## config.mk

```make
export PLATFORM = ihp-sg13g2
export DESIGN_NAME = incdec_seq
export DESIGN_NICKNAME = d
export VERILOG_FILES = /design/src/rtl/alu_pkg.sv /design/src/rtl/incdec_step.sv /design/src/rtl/incdec_seq.sv
export SDC_FILE = /design/constraint.sdc
export NUM_CORES = 1
export LEC_CHECK = 0
export ABC_AREA = 1
export BUFFER_PORTS_ARGS = -buffer_cell sg13g2_buf_2
export CAP_MARGIN = 0
export CORE_ASPECT_RATIO = 0.8
export CORE_MARGIN = 25
export CORE_UTILIZATION = 41
export DETAILED_ROUTE_END_ITERATION = 8
export PLACE_DENSITY = 0.67
export REMOVE_ABC_BUFFERS = 1
export SYNTH_ARGS = -nofsm -noshare
export SYNTH_HDL_FRONTEND = slang
export SYNTH_SLANG_ARGS = --single-unit
```

## constraint.sdc

```tcl
create_clock -name clk -period 1.04 [get_ports clk]
set_input_delay 0.312 -clock clk [delete_from_list [all_inputs] [get_ports clk]]
set_output_delay 0.312 -clock clk [all_outputs]
set_load 0.05 [all_outputs]
```

## src/rtl/alu_pkg.sv

```systemverilog
// rtl/alu_pkg.sv - shared widths, state encoding and direction constants for the ALU step stage
package alu_pkg;

    localparam int WIDTH = 8;
    localparam int CNT_W = 4;

    typedef enum logic [1:0] {
        S_IDLE = 2'd0,
        S_RUN  = 2'd1,
        S_DONE = 2'd2
    } state_e;

    localparam logic DIR_DEC = 1'b0;
    localparam logic DIR_INC = 1'b1;

endpackage

```

## src/rtl/incdec_step.sv

```systemverilog
// rtl/incdec_step.sv - combinational +/-1 step unit with wrap detection
module incdec_step
    import alu_pkg::*;
#(
    parameter int W = WIDTH
) (
    input  logic [W-1:0] operand,
    input  logic         dir,
    output logic [W-1:0] result,
    output logic         wrap_out
);

    // Modulo step; wrap flags the all-ones increment or the zero decrement.
    always_comb begin
        if (dir == DIR_INC) begin
            result   = operand + W'(1);
            wrap_out = &operand;
        end else begin
            result   = operand - W'(1);
            wrap_out = ~|operand;
        end
    end

endmodule

```

## src/rtl/incdec_seq.sv

```systemverilog
// rtl/incdec_seq.sv - multi-step count-up/count-down sequencer around incdec_step
module incdec_seq
    import alu_pkg::*;
#(
    parameter int WIDTH = alu_pkg::WIDTH,
    parameter int CNT_W = alu_pkg::CNT_W
) (
    input  logic             clk,
    input  logic             rst,
    input  logic             load,
    input  logic [WIDTH-1:0] load_val,
    input  logic             start,
    input  logic             dir,
    input  logic [CNT_W-1:0] steps,
    output logic [WIDTH-1:0] acc,
    output logic             busy,
    output logic             done,
    output logic             wrap
);

    state_e             state_q, state_d;
    logic [WIDTH-1:0]   acc_q, acc_d;
    logic [CNT_W-1:0]   rem_q, rem_d;
    logic               dir_q, dir_d;
    logic               wrap_q, wrap_d;

    logic [WIDTH-1:0]   step_result;
    logic               step_wrap;

    // The step unit always sees the live accumulator and the direction latched at start.
    incdec_step #(
        .W (WIDTH)
    ) u_step (
        .operand  (acc_q),
        .dir      (dir_q),
        .result   (step_result),
        .wrap_out (step_wrap)
    );

    // State register; reset abandons any run without a done pulse.
    always_ff @(posedge clk) begin
        if (rst) begin
            state_q <= S_IDLE;
        end else begin
            state_q <= state_d;
        end
    end

    // Next-state logic; load wins over start and start is dropped, not queued.
    always_comb begin
        state_d = state_q;
        case (state_q)
            S_IDLE: begin
                if (!load && start) begin
                    state_d = (steps != '0) ? S_RUN : S_DONE;
                end
            end
            S_RUN: begin
                if (rem_q == CNT_W'(1)) begin
                    state_d = S_DONE;
                end
            end
            S_DONE:  state_d = S_IDLE;
            default: state_d = S_IDLE;
        endcase
    end

    // Outputs decode directly from state so busy and done can never overlap.
    always_comb begin
        busy = (state_q == S_RUN);
        done = (state_q == S_DONE);
        acc  = acc_q;
        wrap = wrap_q;
    end

    // Datapath next values: load/start only act in IDLE, stepping only in RUN.
    always_comb begin
        acc_d  = acc_q;
        rem_d  = rem_q;
        dir_d  = dir_q;
        wrap_d = wrap_q;
        case (state_q)
            S_IDLE: begin
                if (load) begin
                    acc_d  = load_val;
                    wrap_d = 1'b0;
                end else if (start) begin
                    dir_d  = dir;
                    rem_d  = steps;
                    wrap_d = 1'b0;
                end
            end
            S_RUN: begin
                acc_d  = step_result;
                wrap_d = wrap_q | step_wrap;
                rem_d  = rem_q - CNT_W'(1);
            end
            default: ;
        endcase
    end

    // Datapath registers.
    always_ff @(posedge clk) begin
        if (rst) begin
            acc_q  <= '0;
            rem_q  <= '0;
            dir_q  <= DIR_DEC;
            wrap_q <= 1'b0;
        end else begin
            acc_q  <= acc_d;
            rem_q  <= rem_d;
            dir_q  <= dir_d;
            wrap_q <= wrap_d;
        end
    end

endmodule

```

# --- Word-level counts from Yosys, hierarchy flattened ---
# Cells that the tools add are included.
op_classes:
  n_addsub: 3
  n_bitwise: 2
  n_reduce_logical: 13
  n_eq_ne: 9
  n_mux: 14
ops:
  columns: ["cell", "n"]
  rows:
  - ["2-to-1 mux 8 bit", 2]
  - ["case mux 8 bit (2 select lines)", 1]
  - ["adder 8 x 1 -> 8 bit (second input constant)", 1]
  - ["2-to-1 mux 4 bit", 2]
  - ["!= test 2 bit (second input constant)", 4]
  - ["case mux 4 bit (2 select lines)", 1]
  - ["AND reduction 8 bit", 1]
  - ["OR reduction 8 bit", 1]
  - ["subtractor 8 x 1 -> 8 bit (second input constant)", 1]
  - ["2-to-1 mux 2 bit", 3]
  - ["AND reduction 2 bit", 3]
  - ["AND reduction 3 bit", 2]
  - ["equality test 4 x 1 -> 1 bit (second input constant)", 1]
  - ["case mux 2 bit (2 select lines)", 1]
  - ["nonzero test 4 bit", 1]
  - ["subtractor 4 x 1 -> 4 bit (second input constant)", 1]
  - ["2-to-1 mux 1 bit", 3]
  - ["!= test 3 bit (second input constant)", 1]
  - ["equality test 2 x 1 -> 1 bit (second input constant)", 1]
  - ["equality test 2 bit (second input constant)", 1]
  - ["logical NOT 1 bit", 2]
  - ["logical NOT 2 bit", 1]
  - ["!= test 2 x 1 -> 1 bit (second input constant)", 1]
  - ["case mux 1 bit (2 select lines)", 1]
  - ["4 further kinds", 4]
totals:
  input_bits: 17
  regBits: 16
  elab_cells: 46

# --- Depth between registers and ports, before layout ---
# Gate-level depths: netlist of the first run.
depth:
  ltp_word: 5
  mapped_depth: 10
  depth_no_buf: 10

# --- Modules after synthesis ---
# A second synthesis of the first run with hierarchy kept.
hier_totals:
  cells_unflattened: 167
  area_unflattened_um2: 2237.2
modules_own_cells:
  columns: ["mod", "area_each_um2", "instances", "cells_each"]
  rows:
  - ["incdec_seq", 1696.5, 1, 113]
  - ["incdec_step", 540.7, 1, 54]

# --- Worst setup path after synthesis of the first run ---
# No wires, ideal clock.
synth_path:
  kind: "reg2reg"
  startpoint: "register acc_q[3], in the netlist acc[3]"
  endpoint: "register acc_q[7], in the netlist acc[7]"
  t_required_ns: 0.916
  path_slack_ns: -0.143
  synth_period_minus_slack_ns: 1.183
  t_arrival_ns: 1.059
  n_path_buf: 0
  path_stages_with_launch: 10
  setup_time_ns: 0.124
  cell_sequence: "dfrbpq_1 > xnor2_1 > nand2_2 > nor2_2 > nand3_1 > nand2_1 > nand2_1 > nand3_1 > nand2_2 > a21oi_2"
synth_between:
  elab_chain_cells: 3
  elab_cells_between_ends: 4
  cone_classes: "add/sub (2); mux (2)"
synth_lines:
  columns: ["element", "line", "text"]
  rows:
  - ["start, declared", "incdec_seq.sv:22", "logic [WIDTH-1:0] acc_q, acc_d;"]
  - ["start signal, assigned", "incdec_seq.sv:105", "acc_q <= '0;"]
  - ["start signal, assigned", "incdec_seq.sv:110", "acc_q <= acc_d;"]
  - ["subtractor 8 x 1 -> 8 bit or adder 8 x 1 -> 8 bit (tied branches)", "incdec_step.sv:19, incdec_step.sv:16", null]
  - ["2-to-1 mux 8 bit (*)", "incdec_step.sv:15", "if (dir == DIR_INC) begin"]
  - ["case mux 8 bit (2 select lines) (*)", "incdec_seq.sv:82", "case (state_q)"]
# Mark *: on every way between the ends. The rest lies on a longest branch, timed or not.
# A chain may end at the register's enable or synchronous reset.

# --- Worst setup path in the final report of the first run ---
layout_path:
  startpoint: "register dir_q"
  endpoint: "register acc_q[7], in the netlist acc[7]"
layout_between:
  elab_chain_cells: 2
layout_lines:
  columns: ["element", "line", "text"]
  rows:
  - ["start, declared", "incdec_seq.sv:24", "logic dir_q, dir_d;"]
  - ["start signal, assigned", "incdec_seq.sv:112", "dir_q <= dir_d;"]
  - ["2-to-1 mux 8 bit", "incdec_step.sv:15", null]
  - ["case mux 8 bit (2 select lines)", "incdec_seq.sv:82", null]
# No other way between the ends.

==> flow_metrics.env, run 1 <==
export IMPL_fanout_violations=0
export IMPL_drtPass1Iterations=4
export IMPL_drc_errors=0
export IMPL_port_buffer_count=27
export IMPL_critPathCaptureType="flop"
export IMPL_drt_wl_total_um=4870
export IMPL_gp_congestion=0.504
export IMPL_synth_compound_area_frac=0.193
export IMPL_drive_above_1_share=0.263
export IMPL_ir_worst_vdd_uv=6930
export IMPL_antenna_found_initial=0
export IMPL_cpPeakStageDelay_ps=210
export IMPL_synth_top_area_share=0.378
export IMPL_wl_per_cell_um=20.3
export IMPL_critPathArrivalTime_ps=1140
export IMPL_cp_data_required_time_ps=1100
export IMPL_dp_cells=226
export IMPL_multiInputGateArea_mm2=0.00115
export IMPL_boundaryPins=28
export IMPL_max_freq_ghz=0.930
export IMPL_synth_xor_area_share=0.0769
export IMPL_nNetsFinal=259
export IMPL_clock_latency_ps=180
export IMPL_grt_setup_unrepaired="true"
export IMPL_cp_buffers_inverters=1
export IMPL_grt_pass1_wl_um=7260
export IMPL_p_leak_nw=136
export IMPL_synth_distinct_cells=26
export IMPL_report_final_slew_viol_count=0
export IMPL_whs_ps=286
export IMPL_grt_max_degree=9
export IMPL_fp_dieW_um=130
export IMPL_coreArea_mm2=0.00476
export IMPL_fin_crit_sh=1.03
export IMPL_status="complete, but fails checks"
export IMPL_power_density_mw_per_mm2=781
export IMPL_max_slew_worst_pin_slew_ps=191
export IMPL_regArea_um2=791
export IMPL_violations="negative setup slack"
export IMPL_ys_seq_area_frac=0.378
export IMPL_synth_area_mm2=0.00208
export IMPL_drt_initial_drc_count=107
export IMPL_cts_hold_buf=0
export IMPL_setup_slack_ps=-34.8
export IMPL_grt_overflow=0
export IMPL_n_fill_cell=263
export IMPL_synth_comb_area_leader="simple AND/OR/NAND/NOR gates"
export IMPL_hold_path_class="flop to flop"
export IMPL_clock_sinks=16
export IMPL_initial_core_util=0.436
export IMPL_cp_start_kind="flop"
export IMPL_grt_pass1_vias=1233
export IMPL_nWellTaps=0
export IMPL_clockRootBuffer="buf_4"
export IMPL_area_growth_syn_to_layout_pct=36.9
export IMPL_critPathSlowestCell="dfrbpq_2"
export IMPL_syn_area_per_cell_um2=13.2
export IMPL_synth_area_mux_share=0
export IMPL_track_usage=0.0455
export IMPL_h_tree_depth=2
export IMPL_cp_cell_sequence="buf_8 > xnor2_1 > nand2_1 > nor2_2 > nand3_1 > nand2_1 > nand2_1 > nand3_1 > nand2_2 > a21oi_2"
export IMPL_rrSetupSlack_ps=-30
export IMPL_synth_simple_area_share=0.267
export IMPL_die_h_um=114
export IMPL_syn_inst=157
export IMPL_cpLargestDelayFamily="simple AND/OR/NAND/NOR gates"
export IMPL_clk_path_buf_depth=2
export IMPL_via_count=1306
export IMPL_num_rows=16
export IMPL_postLayoutCellArea_mm2=0.00284
export IMPL_synth_top_cell_by_area="dfrbpq_1"
export IMPL_dp_hpwl_um=3810
export IMPL_power_mw=2.22
export IMPL_maxSlewHeadroom=0.924
export IMPL_layout_common_cells="32 x buf_2, 30 x buf_1, 19 x o21ai_1, 19 x nand2_1, 16 x tiehi"
export IMPL_criticalPathCategory="flop to flop"
export IMPL_cts_tree="done"
export IMPL_maxCapViolations=0
export IMPL_place_area_mm2=0.00261
export IMPL_pre_cts_ws_ps=-99.2
export IMPL_yosys_top_cells_area="dfrbpq_1 38%, o21ai_1 8.3%, nand2_1 7.7%"
export IMPL_setup_viol_count_final=3
export IMPL_finClkSkew_ps=6.06
export IMPL_final_common_cell="buf_2"
export IMPL_die_area_mm2=0.0147
export IMPL_cts_buffers=5
export IMPL_viasPerCell=5.44
export IMPL_ys_warn_count=1
export IMPL_crit_path_max_fanout=8
export IMPL_synth_flop_cell="dfrbpq_1"
export IMPL_path_clk_slew_ps=40
export IMPL_final_cells=240
export IMPL_period_needed_ps=1070
export IMPL_cpMostUsedCell="nand2_1"
export IMPL_synth_seq_cells=16
export IMPL_hold_viol=0
export IMPL_ant_nets=0
export IMPL_n_antenna_cell=0
synth_stat cells (3+ instances only):
cell type and count:
nor4_1 3, nor3_1 6, a21oi_1 15, inv_1 17
dfrbpq_1 16, nand3_1 6, o21ai_1 19, nand2b_1 5
nand2_2 3, nand2_1 22, nor2_1 13, nor2_2 3
xnor2_1 10
where the power goes:
group	switching, mW	internal, mW
logic	0.498	0.379
clock network	0.144	0.176
registers	0.0644	0.958
total	0.706	1.51
metrics by stage:
| stage | utilization | setup TNS [ps] |
|---|---|---|
| floorplan | - | -1310 |
| global placement | 0.548 | -84.9 |
| detailed placement | 0.548 | -320 |
| CTS | 0.574 | -60.7 |
| global route | 0.597 | -517 |
| finish | 0.597 | -61.1 |
tightest hold or removal path, delay by kind of cell (launching register included):
family	cells	cell delay [ps]
simple gates	1	30
compound gates	1	40
flops	1	180
registers in the layout, indices dropped and copies added (netlist names):
signal   flops
rem_q        4
state_q      2
dir_q        1
acc          8
wrap         1
repair_timing:
| action | in CTS | in global routing |
|---|---|---|
| setup buffers | 6 | 6 |
| pin swaps | 6 | 11 |
| gates resized for setup | 6 | 18 |
| setup endpoints to repair | 7 | 10 |
area by class of cell:
class,instances,area share
Clock buffer,5,0.0255
Inverter,18,0.0364
Multi-Input combinational cell,118,0.405
Sequential cell,16,0.278
Tie cell,16,0.0409
Timing Repair Buffer,67,0.214
logic make-up after synthesis:
logic type | Yosys count
other | 1
xor gates and xnor gates | 11
buffers and inverters | 22
and+or+nand+nor | 66
DFF | 16
AOI/OAI and AO/OA | 41
metal layers:
layer / up-vias / track usage / routed length (µm)
Metal1: 692 / - / -
Metal2: 558 / 0.113 / 2520
Metal3: 56 / 0.0731 / 2090
Metal4: 0 / 0 / 256
Metal5: - / 0 / 0
final timing paths:
path         cells past startpoint          startpoint                  end
max                             10  dir_q$_SDFFE_PP0P_  acc[7]$_SDFFE_PP0P_
min                              2   wrap$_SDFFE_PP0P_    wrap$_SDFFE_PP0P_
max reg2reg                     10  dir_q$_SDFFE_PP0P_  acc[7]$_SDFFE_PP0P_
min reg2reg                      2   wrap$_SDFFE_PP0P_    wrap$_SDFFE_PP0P_
Power figures use the tool's default switching activity.
==> run 2: changes to the inputs <==
==> constraint.sdc (replaced) <==
create_clock -name clk -period 1.04 [get_ports clk]
set_input_delay 0.312 -clock clk [delete_from_list [all_inputs] [get_ports clk]]
set_output_delay 0.312 -clock clk [all_outputs]
set_load 0.01 [all_outputs]
==> run 2 against run 1 <==
The run still ends with negative setup slack unresolved. Sequential cell count unchanged. Utilization shrank 1.6 points. Count of clock-buffer cells in the layout stayed put. Clock power is 1% higher. Total power shrank 6.2%. Register-to-register slack barely moved. Critical endpoint unchanged. Largest power group unchanged.
==> flow_metrics.env, run 2 (same netlist as run 1, synthesis figures left out) <==
export IMPL_status="complete, but fails checks"
export IMPL_violations="negative setup slack"
export IMPL_grt_pass1_wl_um=7420
export IMPL_clockRootBuffer="buf_4"
export IMPL_power_density_mw_per_mm2=753
export IMPL_ir_worst_vdd_uv=13200
export IMPL_grt_setup_unrepaired="true"
export IMPL_period_needed_ps=1080
export IMPL_place_area_mm2=0.00261
export IMPL_max_slew_worst_pin_slew_ps=205
export IMPL_max_freq_ghz=0.927
export IMPL_clk_path_buf_depth=2
export IMPL_tns_ps=-108
export IMPL_clock_sinks=16
export IMPL_clock_latency_ps=190
export IMPL_grt_overflow=0
export IMPL_crit_path_max_fanout=8
export IMPL_regArea_um2=797
export IMPL_track_usage=0.0463
export IMPL_metal3WireLength_um=2030
export IMPL_setup_viol_count_final=4
export IMPL_power_mw=2.08
export IMPL_nWellTaps=0
export IMPL_report_final_slew_viol_count=0
export IMPL_hold_path_class="flop to flop"
export IMPL_coreArea_mm2=0.00476
export IMPL_via_count=1263
export IMPL_cts_tree="done"
export IMPL_h_tree_depth=2
export IMPL_multiInputGateArea_mm2=0.00115
export IMPL_drt_wl_total_um=4740
export IMPL_viasPerCell=5.35
export IMPL_hold_viol=0
export IMPL_grt_max_degree=9
export IMPL_die_h_um=114
export IMPL_criticalPathCategory="flop to flop"
export IMPL_critPathArrivalTime_ps=1150
export IMPL_setup_slack_ps=-39.3
export IMPL_fanout_violations=0
export IMPL_wl_metal2_um=2520
export IMPL_path_clk_slew_ps=40
export IMPL_grt_pass1_vias=1290
export IMPL_drtPass1Iterations=4
export IMPL_gp_congestion=0.499
export IMPL_critPathCaptureType="flop"
export IMPL_area_growth_syn_to_layout_pct=33.2
export IMPL_num_rows=16
export IMPL_cp_data_required_time_ps=1110
export IMPL_nNetsFinal=255
export IMPL_boundaryPins=28
export IMPL_wl_per_cell_um=20.1
export IMPL_antenna_found_initial=0
export IMPL_finClkSkew_ps=6.69
export IMPL_maxCapViolations=0
export IMPL_drive_above_1_share=0.250
export IMPL_drt_initial_drc_count=95
export IMPL_layout_common_cells="31 x buf_2, 31 x buf_1, 20 x nand2_1, 19 x o21ai_1, 17 x inv_1"
export IMPL_die_area_mm2=0.0147
export IMPL_maxSlewHeadroom=0.918
export IMPL_fin_crit_sh=1.04
export IMPL_wl_metal4_um=196
export IMPL_fp_dieW_um=130
export IMPL_whs_ps=299
export IMPL_cts_buffers=5
export IMPL_dp_cells=227
export IMPL_largest_register_ffs=8
export IMPL_drc_errors=0
export IMPL_initial_core_util=0.436
export IMPL_n_fill_cell=289
export IMPL_final_cells=236
export IMPL_dp_hpwl_um=3820
export IMPL_p_leak_nw=135
export IMPL_cp_start_kind="flop"
export IMPL_ant_nets=0
export IMPL_n_antenna_cell=0
export IMPL_port_buffer_count=27
export IMPL_postLayoutCellArea_mm2=0.00277
## run 2: power by group
group	total [mW]	switching, mW	internal (mW)
clock network	0.324	0.148	0.176
logic	0.728	0.395	0.333
registers	1.03	0.0674	0.963
## run 2: worst paths after layout
path,from,end,slack [ps],depth (start not counted)
hold reg to reg,wrap$_SDFFE_PP0P_,wrap$_SDFFE_PP0P_,300,2
setup reg to reg,dir_q$_SDFFE_PP0P_,acc[7]$_SDFFE_PP0P_,-40,10
setup / recovery,dir_q$_SDFFE_PP0P_,acc[7]$_SDFFE_PP0P_,-40,10
hold / removal,wrap$_SDFFE_PP0P_,wrap$_SDFFE_PP0P_,300,2
## run 2: layout make-up
cell class / count / share of cell area
tie: 16 / 0.0420
multi-input combinational: 118 / 0.416
clock buffer: 5 / 0.0262
inverter: 18 / 0.0361
sequential: 16 / 0.288
timing repair buffer: 63 / 0.192
## run 2: metrics by stage
step | worst slack [ps] | util
2_1_floorplan | -77.5 | -
3_3_place_gp | -20.4 | 0.549
3_5_place_dp | -64.5 | 0.549
4_1_cts | -23.8 | 0.572
5_1_grt | -167 | 0.581
6_report | -39.3 | 0.581
## run 2: routing by layer
metal | vias up | global-route usage | part of all wire
Metal4 | 0 | 0.00128 | 0.041
Metal1 | 680 | - | -
Metal2 | 543 | 0.113 | 0.53
Metal3 | 40 | 0.0751 | 0.43
Metal5 | - | 0 | 0
## run 2: critical path, stage by stage, from the launching register on
cell,delay (ps)
dfrbpq_2,220
buf_8,90
xnor2_1,130
nand2_2,90
nor2_2,60
nand3_1,100
nand2_1,50
nand2_1,60
nand3_1,50
nand2_2,50
a21oi_2,50
## run 2: repair_timing
action                                  CTS  global route
setup buffers                             5             3
gates resized for setup                   2            13
pin swaps                                 5            11
hold endpoints to repair                  0             0
endpoints found under the setup margin    5             8
hold buffers                              0             0
==> run 3: changes to the inputs <==
==> constraint.sdc (replaced) <==
create_clock -name clk -period 0.95 [get_ports clk]
set_input_delay 0.285 -clock clk [delete_from_list [all_inputs] [get_ports clk]]
set_output_delay 0.285 -clock clk [all_outputs]
set_load 0.01 [all_outputs]
==> run 3 against run 2 <==
The run still ends with negative setup slack unresolved. First-iteration DRC count decreased by 1.1%. Hold slack got worse by 34 ps. Global-route usage increased by 0.59 points. Clock power increased by 7.4%. Setup slack got worse by 150 ps. Count of clock-buffer cells in the layout unchanged. Via count increased by 7.6%. Non-clock buffer count increased by 16. Fmax decreased by 4.9%. Critical endpoint unchanged.
==> flow_metrics.env, run 3 (same netlist as run 1, synthesis figures left out) <==
export IMPL_cts_buffers=5
export IMPL_area_growth_syn_to_layout_pct=45.7
export IMPL_setup_viol_count_final=7
export IMPL_largest_register_ffs=8
export IMPL_critPathSlowestCell="dfrbpq_2"
export IMPL_power_density_mw_per_mm2=813
export IMPL_critPathArrivalTime_ps=1190
export IMPL_hold_path_class="input port to flop"
export IMPL_criticalPathCategory="flop to flop"
export IMPL_place_area_mm2=0.00266
export IMPL_clock_sinks=16
export IMPL_grt_use_metal4=0.00514
export IMPL_dp_cells=233
export IMPL_cts_tree="done"
export IMPL_n_antenna_cell=0
export IMPL_max_freq_ghz=0.881
export IMPL_maxCapViolations=0
export IMPL_crit_path_max_fanout=7
export IMPL_dp_hpwl_um=4090
export IMPL_period_needed_ps=1130
export IMPL_antenna_found_initial=0
export IMPL_nNetsFinal=271
export IMPL_nWellTaps=0
export IMPL_port_buffer_count=27
export IMPL_cp_cell_sequence="buf_8 > xnor2_1 > nand2_1 > nor2_2 > nand3_1 > nand2_1 > nand2_1 > nand3_1 > nand2_2 > a21oi_2"
export IMPL_critPathCaptureType="flop"
export IMPL_grt_busiest_layer="Metal2"
export IMPL_gp_congestion=0.496
export IMPL_clock_latency_ps=180
export IMPL_use_metal2=0.132
export IMPL_cp_buffers_inverters=1
export IMPL_path_clk_slew_ps=40
export IMPL_drtPass1Iterations=4
export IMPL_wl_metal2_um=2740
export IMPL_tns_ps=-720
export IMPL_cpMostUsedCell="nand2_1"
export IMPL_maxSlewHeadroom=0.915
export IMPL_cp_start_kind="flop"
export IMPL_ir_worst_vdd_uv=9310
export IMPL_grt_pass1_vias=1323
export IMPL_boundaryPins=28
export IMPL_fanout_violations=0
export IMPL_fp_dieW_um=130
export IMPL_num_rows=16
export IMPL_clockRootBuffer="buf_4"
export IMPL_grt_overflow=0
export IMPL_grt_setup_unrepaired="true"
export IMPL_p_leak_nw=127
export IMPL_die_h_um=114
export IMPL_cpPeakStageDelay_ps=220
export IMPL_die_area_mm2=0.0147
export IMPL_setup_slack_ps=-185
export IMPL_cpLargestDelayFamily="simple AND/OR/NAND/NOR gates"
export IMPL_track_usage=0.0522
export IMPL_fin_crit_sh=1.19
export IMPL_whs_ps=265
export IMPL_drc_errors=0
export IMPL_status="complete, but fails checks"
export IMPL_post_route_util=0.635
export IMPL_max_slew_worst_pin_slew_ps=212
export IMPL_violations="negative setup slack"
export IMPL_grt_pass1_wl_um=8310
export IMPL_hold_viol=0
export IMPL_metal3_usage=0.0783
export IMPL_grt_max_degree=9
export IMPL_final_common_cell="buf_2"
export IMPL_clk_path_buf_depth=2
export IMPL_via_count=1359
export IMPL_report_final_slew_viol_count=0
export IMPL_cp_data_required_time_ps=1010
export IMPL_wl_metal4_um=381
export IMPL_ant_nets=0
export IMPL_postLayoutCellArea_mm2=0.00302
export IMPL_coreArea_mm2=0.00476
export IMPL_cts_hold_buf=0
export IMPL_finClkSkew_ps=2.87
export IMPL_drt_wl_total_um=5360
export IMPL_drive_above_1_share=0.317
export IMPL_h_tree_depth=2
export IMPL_viasPerCell=5.39
export IMPL_final_cells=252
export IMPL_layout_common_cells="38 x buf_2, 34 x buf_1, 19 x o21ai_1, 18 x nand2_1"
export IMPL_drt_initial_drc_count=94
export IMPL_metal3WireLength_um=2230
export IMPL_wl_per_cell_um=21.3
export IMPL_initial_core_util=0.436
==> run 3: repair_timing <==
action,in CTS,in global routing
pin swaps,13,6
gates resized for setup,16,24
hold endpoints to repair,0,0
endpoints found under the setup margin,10,17
setup buffers,16,4
==> run 3: final timing paths <==
kind | start | endpoint | slack, ps | cells after the start
worst max-delay path | dir_q$_SDFFE_PP0P_ | acc[7]$_SDFFE_PP0P_ | -180 | 10
worst min-delay path | dir | dir_q$_SDFFE_PP0P_ | 260 | 3
worst max register to register | dir_q$_SDFFE_PP0P_ | acc[7]$_SDFFE_PP0P_ | -180 | 10
worst min register to register | wrap$_SDFFE_PP0P_ | wrap$_SDFFE_PP0P_ | 280 | 2
==> run 3: through the flow <==
stage / power [mW] / setup WS [ps]
floorplan: 1.58 / -168
global placement: 1.87 / -126
detailed placement: 1.90 / -228
CTS: 2.36 / -137
global route: 2.61 / -263
finish: 2.46 / -185
==> run 3: cell type report <==
cell class,count,area (µm²)
Inverter,18,105
Timing Repair Buffer,79,748
Fill cell,263,1740
Tie cell,16,116
Clock buffer,5,72.6
Multi-Input combinational cell,118,1190
Sequential cell,16,795
==> run 3: tightest hold or removal path, cell delays in order <==
cell	delay, ps
buf_2	60
inv_1	30
a21oi_1	50
==> run 3: routing by layer <==
layer | vias to the layer above | part of all wire
Metal5 | - | 0.0026
Metal4 | 3 | 0.071
Metal3 | 69 | 0.42
Metal2 | 574 | 0.51
Metal1 | 713 | -
==> run 3: report_power, final <==
group | internal (mW) | switching [mW] | total [mW]
registers | 1.05 | 0.0719 | 1.12
logic | 0.484 | 0.502 | 0.986
clock network | 0.193 | 0.155 | 0.348
